--- src/rtl/buf0_rgb_sequencer_if.sv ---
// Bus bundle between the RGB sequencer, the Buffer0 multiplexer and the display-side consumer.
interface buf0_rgb_sequencer_if #(
  parameter int unsigned AW = 3
) ();
  logic        pix_start;
  logic [7:0]  MuxBuf0;
  logic        SelR0;
  logic        SelG0;
  logic        SelB0;
  logic [23:0] pix_out;
  logic        pix_valid;
  logic        pix_ready;
  logic        busy;
  logic [AW:0] fifo_count;
  logic        start_drop;

  // Sequencer side: drives the selects and the pixel stream.
  modport master (
    input  pix_start, MuxBuf0, pix_ready,
    output SelR0, SelG0, SelB0, pix_out, pix_valid, busy, fifo_count, start_drop
  );

  // Environment side: multiplexer, start requester and pixel consumer.
  modport slave (
    output pix_start, MuxBuf0, pix_ready,
    input  SelR0, SelG0, SelB0, pix_out, pix_valid, busy, fifo_count, start_drop
  );
endinterface

--- src/rtl/buf0_rgb_sequencer.sv ---
// Buffer0 RGB sequencer: steps the one-hot mux selects, captures R/G/B bytes,
// packs them into a 24-bit pixel and queues it in a first-word-fall-through FIFO.
module buf0_rgb_sequencer #(
  parameter int unsigned DEPTH = 8,
  parameter int unsigned AW    = 3
) (
  input logic                   clk,
  input logic                   rst,
  buf0_rgb_sequencer_if.master  bus
);

  typedef enum logic [2:0] {StIdle, StRed, StGrn, StBlu, StPush} state_e;

  localparam logic [AW:0] FullCount = (AW + 1)'(DEPTH);

  state_e          state_q, state_d;
  logic            sel_r_q, sel_g_q, sel_b_q;
  logic            sel_r_d, sel_g_d, sel_b_d;
  logic            busy;
  logic [7:0]      r_q, g_q, b_q;
  logic [AW-1:0]   wr_ptr_q, rd_ptr_q;
  logic [AW:0]     count_q, count_d;
  logic            drop_q;
  logic [23:0]     mem [DEPTH];
  logic            full, valid, push, pop;

  // FIFO status and transfer strobes.
  always_comb begin
    full  = (count_q == FullCount);
    valid = (count_q != '0);
    push  = (state_q == StPush);
    pop   = valid && bus.pix_ready;
  end

  // State register.
  always_ff @(posedge clk or posedge rst) begin
    if (rst) begin
      state_q <= StIdle;
    end else begin
      state_q <= state_d;
    end
  end

  // Next-state logic; space is reserved in IDLE so PUSH can never overflow.
  always_comb begin
    state_d = state_q;
    unique case (state_q)
      StIdle:  if (bus.pix_start && !full) state_d = StRed;
      StRed:   state_d = StGrn;
      StGrn:   state_d = StBlu;
      StBlu:   state_d = StPush;
      StPush:  state_d = StIdle;
      default: state_d = StIdle;
    endcase
  end

  // Output decode; selects are decoded from the next state so they can be registered.
  always_comb begin
    sel_r_d = (state_d == StRed);
    sel_g_d = (state_d == StGrn);
    sel_b_d = (state_d == StBlu);
    busy    = (state_q != StIdle);
  end

  // Registered selects; cleared asynchronously by reset.
  always_ff @(posedge clk or posedge rst) begin
    if (rst) begin
      sel_r_q <= 1'b0;
      sel_g_q <= 1'b0;
      sel_b_q <= 1'b0;
    end else begin
      sel_r_q <= sel_r_d;
      sel_g_q <= sel_g_d;
      sel_b_q <= sel_b_d;
    end
  end

  // Capture the muxed byte on the edge that ends each colour state.
  always_ff @(posedge clk or posedge rst) begin
    if (rst) begin
      r_q <= 8'h00;
      g_q <= 8'h00;
      b_q <= 8'h00;
    end else begin
      if (state_q == StRed) r_q <= bus.MuxBuf0;
      if (state_q == StGrn) g_q <= bus.MuxBuf0;
      if (state_q == StBlu) b_q <= bus.MuxBuf0;
    end
  end

  // Sticky flag for a start request that could not be honoured.
  always_ff @(posedge clk or posedge rst) begin
    if (rst) begin
      drop_q <= 1'b0;
    end else if (bus.pix_start && (busy || full)) begin
      drop_q <= 1'b1;
    end
  end

  // FIFO occupancy next-state; simultaneous push and pop leave it unchanged.
  always_comb begin
    count_d = count_q;
    case ({push, pop})
      2'b10:   count_d = count_q + (AW + 1)'(1);
      2'b01:   count_d = count_q - (AW + 1)'(1);
      default: count_d = count_q;
    endcase
  end

  // FIFO pointers and count; pointers wrap naturally at DEPTH.
  always_ff @(posedge clk or posedge rst) begin
    if (rst) begin
      wr_ptr_q <= '0;
      rd_ptr_q <= '0;
      count_q  <= '0;
    end else begin
      if (push) wr_ptr_q <= wr_ptr_q + AW'(1);
      if (pop)  rd_ptr_q <= rd_ptr_q + AW'(1);
      count_q <= count_d;
    end
  end

  // Pixel storage; contents need no reset since the count gates visibility.
  always_ff @(posedge clk) begin
    if (push) begin
      mem[wr_ptr_q] <= {r_q, g_q, b_q};
    end
  end

  assign bus.SelR0      = sel_r_q;
  assign bus.SelG0      = sel_g_q;
  assign bus.SelB0      = sel_b_q;
  assign bus.busy       = busy;
  assign bus.pix_valid  = valid;
  assign bus.pix_out    = valid ? mem[rd_ptr_q] : 24'h0;
  assign bus.fifo_count = count_q;
  assign bus.start_drop = drop_q;

endmodule

--- src/flat_wrapper.sv ---
// flat-port wrapper written by rule: the top's interface ports become plain ports
module buf0_rgb_sequencer_flat 
#(
  parameter int unsigned DEPTH = 8,
  parameter int unsigned AW    = 3
)
  (clk, rst, bus_pix_start, bus_MuxBuf0, bus_pix_ready, bus_SelR0, bus_SelG0, bus_SelB0, bus_pix_out, bus_pix_valid, bus_busy, bus_fifo_count, bus_start_drop);
  buf0_rgb_sequencer_if #(.AW(AW)) bus_i ();
  input logic clk;
  input logic rst;
  input wire logic [$bits(bus_i.pix_start)-1:0] bus_pix_start;
  input wire logic [$bits(bus_i.MuxBuf0)-1:0] bus_MuxBuf0;
  input wire logic [$bits(bus_i.pix_ready)-1:0] bus_pix_ready;
  output wire logic [$bits(bus_i.SelR0)-1:0] bus_SelR0;
  output wire logic [$bits(bus_i.SelG0)-1:0] bus_SelG0;
  output wire logic [$bits(bus_i.SelB0)-1:0] bus_SelB0;
  output wire logic [$bits(bus_i.pix_out)-1:0] bus_pix_out;
  output wire logic [$bits(bus_i.pix_valid)-1:0] bus_pix_valid;
  output wire logic [$bits(bus_i.busy)-1:0] bus_busy;
  output wire logic [$bits(bus_i.fifo_count)-1:0] bus_fifo_count;
  output wire logic [$bits(bus_i.start_drop)-1:0] bus_start_drop;
  assign bus_i.pix_start = bus_pix_start;
  assign bus_i.MuxBuf0 = bus_MuxBuf0;
  assign bus_i.pix_ready = bus_pix_ready;
  assign bus_SelR0 = bus_i.SelR0;
  assign bus_SelG0 = bus_i.SelG0;
  assign bus_SelB0 = bus_i.SelB0;
  assign bus_pix_out = bus_i.pix_out;
  assign bus_pix_valid = bus_i.pix_valid;
  assign bus_busy = bus_i.busy;
  assign bus_fifo_count = bus_i.fifo_count;
  assign bus_start_drop = bus_i.start_drop;
  buf0_rgb_sequencer #(.DEPTH(DEPTH), .AW(AW)) u_core (.clk(clk), .rst(rst), .bus(bus_i));
endmodule
--- config.mk ---
export PLATFORM = asap7
export DESIGN_NAME = buf0_rgb_sequencer_flat
export DESIGN_NICKNAME = d
export VERILOG_FILES = /design/src/rtl/buf0_rgb_sequencer_if.sv /design/src/rtl/buf0_rgb_sequencer.sv /design/src/flat_wrapper.sv
export SDC_FILE = /design/constraint.sdc
export NUM_CORES = 1
export LEC_CHECK = 0
export ABC_AREA = 1
export BUFFER_PORTS_ARGS = -buffer_cell BUFx2_ASAP7_75t_R
export CAP_MARGIN = 20
export CORE_MARGIN = 1.2
export CORE_UTILIZATION = 30
export CORNER = BC
export DETAILED_ROUTE_END_ITERATION = 10
export HOLD_SLACK_MARGIN = 6.0
export PLACE_DENSITY = 0.44
export REMOVE_ABC_BUFFERS = 1
export SLEW_MARGIN = 10
export SYNTH_ARGS = -nofsm -noshare
export SYNTH_HDL_FRONTEND = slang
export SYNTH_SLANG_ARGS = --single-unit
--- constraint.sdc ---
# times in ps, capacitances in fF
create_clock -name clk -period 450 [get_ports clk]
set_input_delay 45 -clock clk [delete_from_list [all_inputs] [get_ports clk]]
set_output_delay 45 -clock clk [all_outputs]
set_load 2 [all_outputs]
; ---- Yosys cells after proc, flatten, opt, wreduce, memory -nomap -nowiden
; Memories as Yosys holds them, arrays and structs flattened.
; Index checks and enable logic that the tools add are counted.
[word_totals]
out_inout_bits = 34
ff_bits = 41
elab_cells = 41
ramBits = 192
memories = 1
[op_classes]
n_mux = 6
n_reduce_logical = 9
n_eq_ne = 10
add_sub_neg = 4
[mem_list]
columns = memory, words, word_bits, rd, rd_clocked_by_memory_dff, write_ports, line_no
row1 = u_core.mem, 8, 24, 1, 0, 1, buf0_rgb_sequencer.sv:24  ; logic [23:0] mem [DEPTH];
[ops]
columns = operator, count
row1 = $mux 24, 1
row2 = $eq 3x2->1 const B, 4
row3 = $pmux 3 s4, 1
row4 = $pmux 4 s2, 1
row5 = $add 3x1->3 const B, 2
row6 = $eq 3x1->1 const B, 2
row7 = $add 4x1->4 const B, 1
row8 = $eq 4x4->1 const B, 1
row9 = $reduce_bool 4->1, 1
row10 = $sub 4x1->4 const B, 1
row11 = $eq 3x3->1 const B, 1
row12 = $logic_and 1x1->1, 3
row13 = $logic_not 3->1, 1
row14 = $mux 3, 1
row15 = $reduce_bool 3->1, 1
row16 = $eq 2x1->1 const B, 1
row17 = $eq 2x2->1 const B, 1
row18 = $mux 1, 2
row19 = $reduce_bool 2->1, 1
row20 = $logic_not 1->1, 1
row21 = $logic_or 1x1->1, 1

; ---- Depth between registers and ports, before layout
; Gate-level depths: netlist of the first run.
[depth]
word_depth = 6
depth_mapped = 9
mapped_depth_nobuf = 8

; ---- Least setup slack after synthesis of the first run
; No wires, ideal clock.
[synth_timing]
path_kind = register -> register
start = register u_core.state_q[2]
end = register u_core.count_q[1], in the netlist u_core.bus.fifo_count[1]
setup_slack_ps = 228.9
stages_incl_launch_ff = 9
arrival_time_ps = 206.1
synth_period_minus_slack_ps = 221.1
path_cell_list = DFFASRHQNx1 -> INVx2 -> AND3x1 -> BUFx3 -> NOR2x1 -> FAx1 -> INVx1 -> OAI21x1 -> NAND2x1
[synth_between]
elab_chain_len = 3
[synth_rtl]
columns = item, line_no
row1 = from (decl), buf0_rgb_sequencer.sv:16  ; state_e state_q, state_d;
row2 = from (signal assigned), buf0_rgb_sequencer.sv:38  ; state_q <= StIdle;
row3 = from (signal assigned), buf0_rgb_sequencer.sv:40  ; state_q <= state_d;
row4 = $eq 3x3->1 *, buf0_rgb_sequencer.sv:31  ; push = (state_q == StPush);
row5 = $eq 2x1->1 / $eq 2x2->1 (equally long branches), buf0_rgb_sequencer.sv:103  ; case ({push, pop})
row6 = $pmux 4 s2 / $reduce_bool 2->1 (equally long branches), --
row7 = to (signal assigned), buf0_rgb_sequencer.sv:119  ; count_q <= count_d;
row8 = to (decl), buf0_rgb_sequencer.sv:22  ; logic [AW:0] count_q, count_d;
; Every way passes the cells marked *; elsewhere a longest branch is shown, timed or not.
; A chain may end at the register's enable or synchronous reset.

; ---- Worst setup path in the final report of the first run
[layout_timing]
start = register u_core.rd_ptr_q[0]
end = output bus_pix_out[10]
[layout_between]
elab_chain_len = 2
[layout_rtl]
columns = item, line_no
row1 = from (decl), buf0_rgb_sequencer.sv:21  ; logic [AW-1:0] wr_ptr_q, rd_ptr_q;
row2 = from (signal assigned), buf0_rgb_sequencer.sv:118  ; if (pop) rd_ptr_q <= rd_ptr_q + AW'(1);
row3 = $mem_v2 8x24, --
row4 = $mux 24, buf0_rgb_sequencer.sv:135  ; assign bus.pix_out = valid ? mem[rd_ptr_q] : 24'h0;
row5 = to (decl), flat_wrapper.sv:17  ; output wire logic [$bits(bus_i.pix_out)-1:0] bus_pix_out;
; No other way between the ends.

==> results of run 1 <==
-- cell usage after synthesis --
| cell | instances |
|---|---|
| AND2x2 | 1 |
| AND3x1 | 6 |
| FAx1 | 1 |
| BUFx4f | 4 |
| DFFHQNx1 | 192 |
| AND4x1 | 24 |
| AOI21x1 | 52 |
| INVx2 | 2 |
| NOR3x1 | 1 |
| BUFx6f | 8 |
| NAND2x1 | 108 |
| XOR2x2 | 7 |
| BUFx2 | 87 |
| NOR2x1 | 153 |
| NAND2x2 | 5 |
| BUFx12f | 3 |
| OA211x2 | 24 |
| OAI21x1 | 220 |
| OR3x1 | 1 |
| INVx1 | 118 |
| AND2x4 | 1 |
| BUFx3 | 18 |
| AO21x1 | 196 |
| TIEHIx1 | 1 |
| NOR2x2 | 2 |
| DFFASRHQNx1 | 41 |
| OR2x2 | 3 |
| OR5x1 | 1 |
-- power by group --
| part | switching (mW) | total [mW] | internal, mW |
|---|---|---|---|
| clock network | 0.295 | 0.632 | 0.337 |
| logic | 1.11 | 1.96 | 0.850 |
| registers | 0.308 | 1.57 | 1.27 |
-- cell families after synthesis --
logic type,Yosys count
compound gates,492
xor+xnor,7
fa+ha+maj,1
buf+inv,240
flops,233
other cells,1
simple gates,306
-- sequential cells by signal, indices dropped and copies added, names as in the netlist --
name and count:
u_core.bus.SelR0 1, u_core.r_q 8, u_core.bus.SelG0 1, u_core.mem 192, u_core.state_q 3, u_core.rd_ptr_q 3
u_core.g_q 8, u_core.bus.fifo_count 4, u_core.b_q 8, u_core.bus.SelB0 1, u_core.wr_ptr_q 3, u_core.bus.start_drop 1
-- layer usage --
metal / GRT usage [%] / up-vias
M4: 1.05 / 53
M3: 13.8 / 281
M5: 1.03 / 0
M6: 0 / 0
M2: 16.9 / 6230
M7: 0 / -
M1: - / 4167
-- area by class of cell --
class | instances | area share [%]
Timing Repair Buffer | 78 | 3.74
Tie cell | 41 | 1.01
Sequential cell | 233 | 40.5
Tap cell | 174 | 2.87
Clock buffer | 21 | 3.04
Clock inverter | 4 | 0.198
Multi-Input combinational cell | 806 | 45.7
Inverter | 120 | 2.99
-- path summary, 6_finish.rpt --
path	slack (ps)	cells after the start	end
worst min register to register	36	1	u_core.mem[0][2]
worst max register to register	130	7	u_core.mem[5][10]
worst max-delay path	79	6	bus_pix_out[10]
min in group asynchronous	11	3	u_core.b_q[5]
max in group asynchronous	406	3	u_core.g_q[1]
worst min-delay path	10	3	u_core.r_q[2]
-- cell usage in the layout (no fill, tap or decap), types with 2 or more instances in the layout --
| cell | Yosys | final |
|---|---|---|
| OAI21x1 | 220 | 220 |
| AO21x1 | 196 | 196 |
| DFFHQNx1 | 192 | 192 |
| NOR2x1 | 153 | 153 |
| INVx1 | 118 | 117 |
| NAND2x1 | 108 | 107 |
| BUFx2 | 87 | 60 |
| AOI21x1 | 52 | 52 |
| DFFASRHQNx1 | 41 | 41 |
| TIEHIx1 | 1 | 41 |
| OA211x2 | 24 | 24 |
| AND4x1 | 24 | 24 |
| BUFx3 | 18 | 14 |
| BUFx16f | 0 | 12 |
| XOR2x2 | 7 | 7 |
| AND3x1 | 6 | 6 |
| NAND2x2 | 5 | 6 |
| BUFx6f | 8 | 5 |
| INVx2 | 2 | 3 |
| OR2x2 | 3 | 3 |
| BUFx8 | 0 | 3 |
| NOR2x2 | 2 | 2 |
| INVx3 | 0 | 2 |
| BUFx12 | 0 | 2 |
| INVx5 | 0 | 2 |
-- through the flow --
step	setup TNS (ps)	hold slack (ps)	utilization (%)
after floorplan	-4978	35.1	-
after global placement	0	35.8	30.6
after detailed placement	0	36.3	30.7
after CTS	0	7.79	31.9
after global routing	0	7.22	31.9
final	0	10.2	31.9
-- worst min-delay path: cells and delay by family --
kind	cells	cell delay, ps
buffers and inverters	2	25
AOI/OAI and AO/OA	1	16
==> results.cfg, run 1 <==
[cells_and_area]
layout.nets = 1308
final_cells = 1477
multi_input_area_um2 = 80.7
final-seq-area_um2 = 71.5
finalInstanceArea_um2 = 177
fill_cells = 2609
synthToLayoutAreaGrowth_pct = 5.30
drive_gt1_share_pct = 11.5
n_antenna_cell = 0

[clocking]
cts_buffers = 15
cts_max_level = 1
clock_latency_ps = 64
cts_setup_buffers = 0
clk_path_buf_depth = 3
cts_tree = done
cts-resized-gates = 0
clockRootBuffer = BUFx8
path_clk_slew_ps = 14
cts_hold_buf = 12
cts.sinks = 233

[die]
io_pins = 46
dieArea_um2 = 679
start_util_pct = 30.3
rows = 87
die_x_um = 26.1
coreArea_um2 = 554
die_y_um = 26.1

[synth]
netlist_instances = 1280
seq_area_frac_synth_pct = 42.6
yosys_warnings = 1
synth_fa_ha_area_share_pct = 0.122
synth-compound-area-share_pct = 30.8
synth_area_um2 = 168
synth_simple_gate_area_share_pct = 16.5
synth_top_cell_by_area = DFFHQNx1
ys_ff_latch = 233
synth_top_area_share_pct = 33.4
syn_avg_cell_area_um2 = 0.131
synthTopCellsByArea = DFFHQNx1 33%, OAI21x1 15%, AO21x1 10%, DFFASRHQNx1 9.3%, NOR2x1 8.0%
synth_comb_area_leader = compound AO/OA/AOI/OAI gates
synthXorXnorAreaFrac_pct = 0.669
ys_types = 28

[drt]
first_pass_iters = 6
via_per_inst = 7.27
wl_um = 3830
wire_per_inst_um = 2.60
m3_length_um = 1840
drtIter0Drc = 182
maxUsedRoutingLayer = M5
m4_length_um = 168
drc = 0
vias = 10700
m2_length_um = 1760
antenna_left = 0

[grt]
grt_pass1_wl_um = 5710
grt_max_degree = 129
grt_pass1_vias = 9726
grt.total_usage_pct = 6.76
grt.overflow.total = 0

[sta]
drv_slew = 0
setup_viol = 0
hold_viol = 0
period_share_pct = 82.5
relSlewSlack_pct = 10.1
rsz0062_at_grt = false
clock_skew_ps = 5.36
tightest_slew_ps = 288
period_needed_ps = 371
fmax_ghz = 2.69
setup_slack_ps = 78.7

[setup_path]
crit_arrival_ps = 326
path_buf_inv = 2
start_kind = flip-flop
cpLargestDelayFamily = simple AND/OR/NAND/NOR gates
crit_path_end_kind = output pin
crit_type = flip-flop to output pin
r2r-start = u_core.state_q[2]
path_cells = BUFx6f > NAND2x1 > OA211x2 > OAI21x1 > NOR2x1 > BUFx2
slowest_stage = DFFASRHQNx1
max_stage_delay_ps = 45
worstSetupStartpoint = u_core.rd_ptr_q[0]
worstPathMaxFanout = 128
worstPathRequired_ps = 405

[hold_path]
min_from = bus_MuxBuf0[2]
hold_class = input pin to flip-flop

[placed_design]
pre_cts_ws_ps = 142
hpwl_um = 2260
port_buffers = 45
place_congestion = 0.521
dp.cells = 1440
placed_area_um2 = 170

[power_and_ir_drop]
powerDensity_nw_per_um2 = 23600
leakage_nw = 100
power_mw = 4.17
ir_drop_uv = 4680

[flow_run]
max-cap-violations = 0

[status]
outcome = finished, final reports clean
(Power assumes the default switching activity.)
==> inputs of run 2 (changes only) <==
==> constraint.sdc (replaced) <==
# times in ps, capacitances in fF
create_clock -name clk -period 360 [get_ports clk]
set_input_delay 36 -clock clk [delete_from_list [all_inputs] [get_ports clk]]
set_output_delay 36 -clock clk [all_outputs]
set_load 2 [all_outputs]
==> run 2 against run 1 <==
Compared with the run above: core utilization increased by 0.49 points; clock skew up 0.19 ps; register-to-register slack worse by 57 ps; critical path depth did not move; first-iteration DRC count rose by 18%; power increased by 26%; critical path type unchanged; critical endpoint is now bus_pix_out[2]; largest power group unchanged.
==> results.cfg, run 2 (same netlist as run 1, synthesis figures left out) <==
[sta]
rsz0062_at_grt = false
hold_viol = 0
final.setup.tns_ps = 0
period_needed_ps = 315
relSlewSlack_pct = 49.5
tightest_slew_ps = 162
fmax_ghz = 3.17
setup_viol = 0
drv_slew = 0
period_share_pct = 87.5
clock_skew_ps = 5.54

[die]
die_x_um = 26.1
io_pins = 46
die_y_um = 26.1
dieArea_um2 = 679
coreArea_um2 = 554
rows = 87
start_util_pct = 30.3

[drt]
first_pass_iters = 4
drtIter0Drc = 214
vias = 10800
antenna_left = 0
wl_um = 3910
wire_per_inst_um = 2.60
via_per_inst = 7.19
drc = 0

[placed_design]
port_buffers = 45
place_congestion = 0.526
hpwl_um = 2390

[power_and_ir_drop]
power_mw = 5.24
ir_drop_uv = 5620
leakage_nw = 102
powerDensity_nw_per_um2 = 29200

[grt]
grt.overflow.total = 0
grt_pass1_vias = 9734
grt_max_degree = 53
grt_pass1_wl_um = 5820
grt.total_usage_pct = 6.91

[setup_path]
worstPathRequired_ps = 324
crit_arrival_ps = 279
crit_type = flip-flop to output pin
start_kind = flip-flop
crit_path_end_kind = output pin
worstPathMaxFanout = 32

[flow_run]
max-cap-violations = 0

[clocking]
clockRootBuffer = BUFx8
cts_tree = done
clock_latency_ps = 64
cts_max_level = 1
cts_setup_buffers = 0
clk_path_buf_depth = 3
cts-resized-gates = 0
path_clk_slew_ps = 13
cts.sinks = 233
cts_buffers = 15

[cells_and_area]
synthToLayoutAreaGrowth_pct = 6.93
final_cell_mix = 220 x OAI21x1, 196 x AO21x1, 192 x DFFHQNx1
largest_reg_flops = 192
largest_register = u_core.mem
layout_commonest_cell = OAI21x1
drive_gt1_share_pct = 13.3
layout.nets = 1335
n_antenna_cell = 0

[status]
outcome = finished, final reports clean

[hold_path]
hold_class = input pin to async pin
==> run 2: what timing repair did <==
item,CTS,global route
setup endpoints to repair,0,0
endpoints found under the hold margin,28,0
hold buffers,22,0
==> run 2: path summary, 6_finish.rpt <==
check | slack, ps | cells after the start | startpoint | end
setup / recovery | 45 | 6 | u_core.rd_ptr_q[0] | bus_pix_out[2]
hold / removal | 7 | 2 | rst | u_core.b_q[5]
setup reg to reg | 73 | 7 | u_core.state_q[2] | u_core.mem[1][5]
hold reg to reg | 36 | 1 | u_core.mem[0][19] | u_core.mem[0][19]
max in group asynchronous | 276 | 3 | rst | u_core.g_q[5]
min in group clk | 11 | 4 | bus_MuxBuf0[7] | u_core.r_q[7]
==> run 2: per-layer routing <==
metal	wire length, um	track usage, %	up-vias
M1	-	-	4221
M2	1880	18.1	6224
M3	1810	13.5	324
M4	159	1.10	46
M5	60	0.876	0
M6	0	0	0
M7	0	0	-
==> run 2: power breakdown <==
part	internal, mW	leakage (nW)	switching, mW
logic	1.03	63.1	1.40
clock network	0.464	5.98	0.366
registers	1.58	33.1	0.397
==> run 2: stage by stage <==
stage	setup WS, ps	hold WS (ps)	cells	cell area (um2)	util (%)
6_report	44.9	7.06	1504	180	32.4
5_1_grt	29.0	7.89	1504	180	32.4
4_1_cts	40.9	6.99	1504	180	32.4
3_5_place_dp	81.6	36.2	1457	172	31.0
3_3_place_gp	83.9	35.9	1457	172	31.0
2_1_floorplan	-269	35.1	1200	159	-
==> run 2: area by class of cell <==
class                   instances  area [um2]
inverters                     120        5.29
multi-input cells             806        80.7
well taps                     174        5.07
flip-flops and latches        233        71.5
clock buffers                  23        5.95
tie cells                      41        1.79
fillers                      2624         375
repair buffers                105        8.73
clock inverters                 2       0.394
==> run 2: critical path: stages, from the launching register on <==
cell,delay [ps]
DFFASRHQNx1,90
BUFx6f,38
AO21x1,27
OAI21x1,11
AOI21x1,9
NOR2x1,9
BUFx2,16
==> inputs of run 3 (changes only) <==
--- a/config.mk
+++ b/config.mk
@@ -8,11 +8,10 @@
 export ABC_AREA = 1
 export BUFFER_PORTS_ARGS = -buffer_cell BUFx2_ASAP7_75t_R
 export CAP_MARGIN = 20
-export CORE_MARGIN = 1.2
 export CORE_UTILIZATION = 30
 export CORNER = BC
 export DETAILED_ROUTE_END_ITERATION = 10
-export HOLD_SLACK_MARGIN = 6.0
+export HOLD_SLACK_MARGIN = 15.0
 export PLACE_DENSITY = 0.44
 export REMOVE_ABC_BUFFERS = 1
 export SLEW_MARGIN = 10
==> run 3 against run 2 <==
Compared with the run above: worst hold slack better by 7.0 ps; sequential cell count unchanged; combinational power about the same; non-clock buffer count is 12 higher; largest power group unchanged; highest routed layer unchanged.
==> results.cfg, run 3 (same netlist as run 1, synthesis figures left out) <==
[grt]
grt_pass1_vias = 9596
grt_max_degree = 52
grt.overflow.total = 0
grt_pass1_wl_um = 5740
grt.total_usage_pct = 6.96

[die]
die_x_um = 25.7
die_y_um = 25.7
coreArea_um2 = 554
rows = 87
start_util_pct = 30.3
io_pins = 46
dieArea_um2 = 658

[flow_run]
max-cap-violations = 0

[drt]
first_pass_iters = 3
wl_um = 3850
vias = 10800
via_per_inst = 7.14
wire_per_inst_um = 2.54
antenna_left = 0
drc = 0
drtIter0Drc = 212

[power_and_ir_drop]
seqPwrFrac_pct = 37.5
leakage_nw = 102
power_mw = 5.27
ir_drop_uv = 6700
pwr-share-comb_pct = 46.8
swShare_pct = 40.8
p_sw_mw = 2.15
clkPwrFrac_pct = 15.7
internal_power_mw = 3.12
powerDensity_nw_per_um2 = 29200

[clocking]
cts_buffers = 15
cts_tree = done
cts_max_level = 1
clockRootBuffer = BUFx8
clock_latency_ps = 63
path_clk_slew_ps = 13
cts.sinks = 233
clk_path_buf_depth = 3

[cells_and_area]
layout.nets = 1347
fill_cells = 2665
layout_commonest_cell = OAI21x1
drive_gt1_share_pct = 14.1
n_antenna_cell = 0
largest_reg_flops = 192
largest_register = u_core.mem
synthToLayoutAreaGrowth_pct = 7.37
final_cells = 1516
final_cell_mix = 220 x OAI21x1, 196 x AO21x1, 192 x DFFHQNx1

[sta]
rsz0062_at_grt = false
period_needed_ps = 343
final.setup.tns_ps = 0
drv_slew = 0
hold_ws_ps = 14.1
fmax_ghz = 2.92
relSlewSlack_pct = 37.8
clock_skew_ps = 5.72
hold_viol = 0
period_share_pct = 95.3
setup_viol = 0
tightest_slew_ps = 199

[status]
outcome = finished, final reports clean

[setup_path]
worstPathRequired_ps = 324
r2r_slack_ps = 69
r2r-start = u_core.state_q[2]
crit_type = flip-flop to output pin
worst-path-stages = 6
worstSetupStartpoint = u_core.rd_ptr_q[1]
reg2reg_depth = 7
crit_end = bus_pix_out[20]
worstPathMaxFanout = 51
crit_arrival_ps = 307
path_buf_inv = 3
slowest_stage = OA211x2
path_cells = INVx2 > BUFx24 > OA211x2 > OAI21x1 > NOR2x1 > BUFx2
r2r-end = u_core.mem[6][0]
max_stage_delay_ps = 61
crit_path_end_kind = output pin
start_kind = flip-flop
cpLargestDelayFamily = buffers and inverters

[placed_design]
dp.cells = 1453
hpwl_um = 2400
port_buffers = 45
place_congestion = 0.529

[hold_path]
hold_class = input pin to async pin
==> run 3: power by group through the flow <==
stage / combinational, mW / clock [mW] / sequential (mW)
after global routing: 2.61 / 0.870 / 2.01
after CTS: 2.49 / 0.843 / 1.98
final: 2.46 / 0.827 / 1.98
after floorplan: 2.01 / 0 / 2.06
after detailed placement: 2.45 / 0 / 2.02
after global placement: 2.45 / 0 / 2.02
==> run 3: stage by stage <==
step / util, % / worst slack (ps) / cell area [um2]
2_1_floorplan: - / -269 / 159
3_3_place_gp: 30.9 / 82.2 / 171
3_5_place_dp: 30.9 / 80.0 / 171
4_1_cts: 32.5 / 40.3 / 180
5_1_grt: 32.5 / 28.5 / 180
6_report: 32.5 / 17.1 / 180
==> run 3: area by class of cell <==
class	instances	area [um2]	share of cell area (%)
Clock buffer	23	5.95	3.30
Tap cell	174	5.07	2.82
Sequential cell	233	71.5	39.7
Inverter	120	5.29	2.94
Timing Repair Buffer	117	9.67	5.36
Multi-Input combinational cell	806	80.7	44.8
Tie cell	41	1.79	0.995
Clock inverter	2	0.190	0.105
==> run 3: worst min-delay path by stage <==
stage / startpoint / to / slack [ps] / cells after the start
floorplan: u_core.mem[0][10] / u_core.mem[0][10] / 35 / 1
global placement: u_core.mem[0][18] / u_core.mem[0][18] / 36 / 1
detailed placement: u_core.mem[0][14] / u_core.mem[0][14] / 36 / 1
CTS: bus_MuxBuf0[0] / u_core.r_q[0] / 16 / 4
global route: rst / u_core.bus.SelG0 / 16 / 2
finish: rst / u_core.bus.SelG0 / 14 / 2
==> run 3: timing repair <==
action	CTS	global route
hold endpoints to repair	31	1
resized for setup	0	0
setup buffers	0	0
hold buffers	37	1
==> run 3: layer usage <==
metal / routed length [um] / part of all wire [%] / up-vias / global-route usage [%]
M2: 1770 / 46 / 6210 / 17.8
M4: 171 / 4.4 / 51 / 1.12
M5: 57 / 1.5 / 0 / 0.840
M3: 1850 / 48 / 314 / 13.9
M6: 0 / 0 / 0 / 0
M1: - / - / 4245 / -
M7: 0 / 0 / - / 0
==> run 3: worst register-to-register path: cells and delay by family (launching register included) <==
family	cells	stage delay, ps
and+or+nand+nor	4	155
buffers and inverters	2	59
AOI/OAI and AO/OA	1	8
DFF	1	56
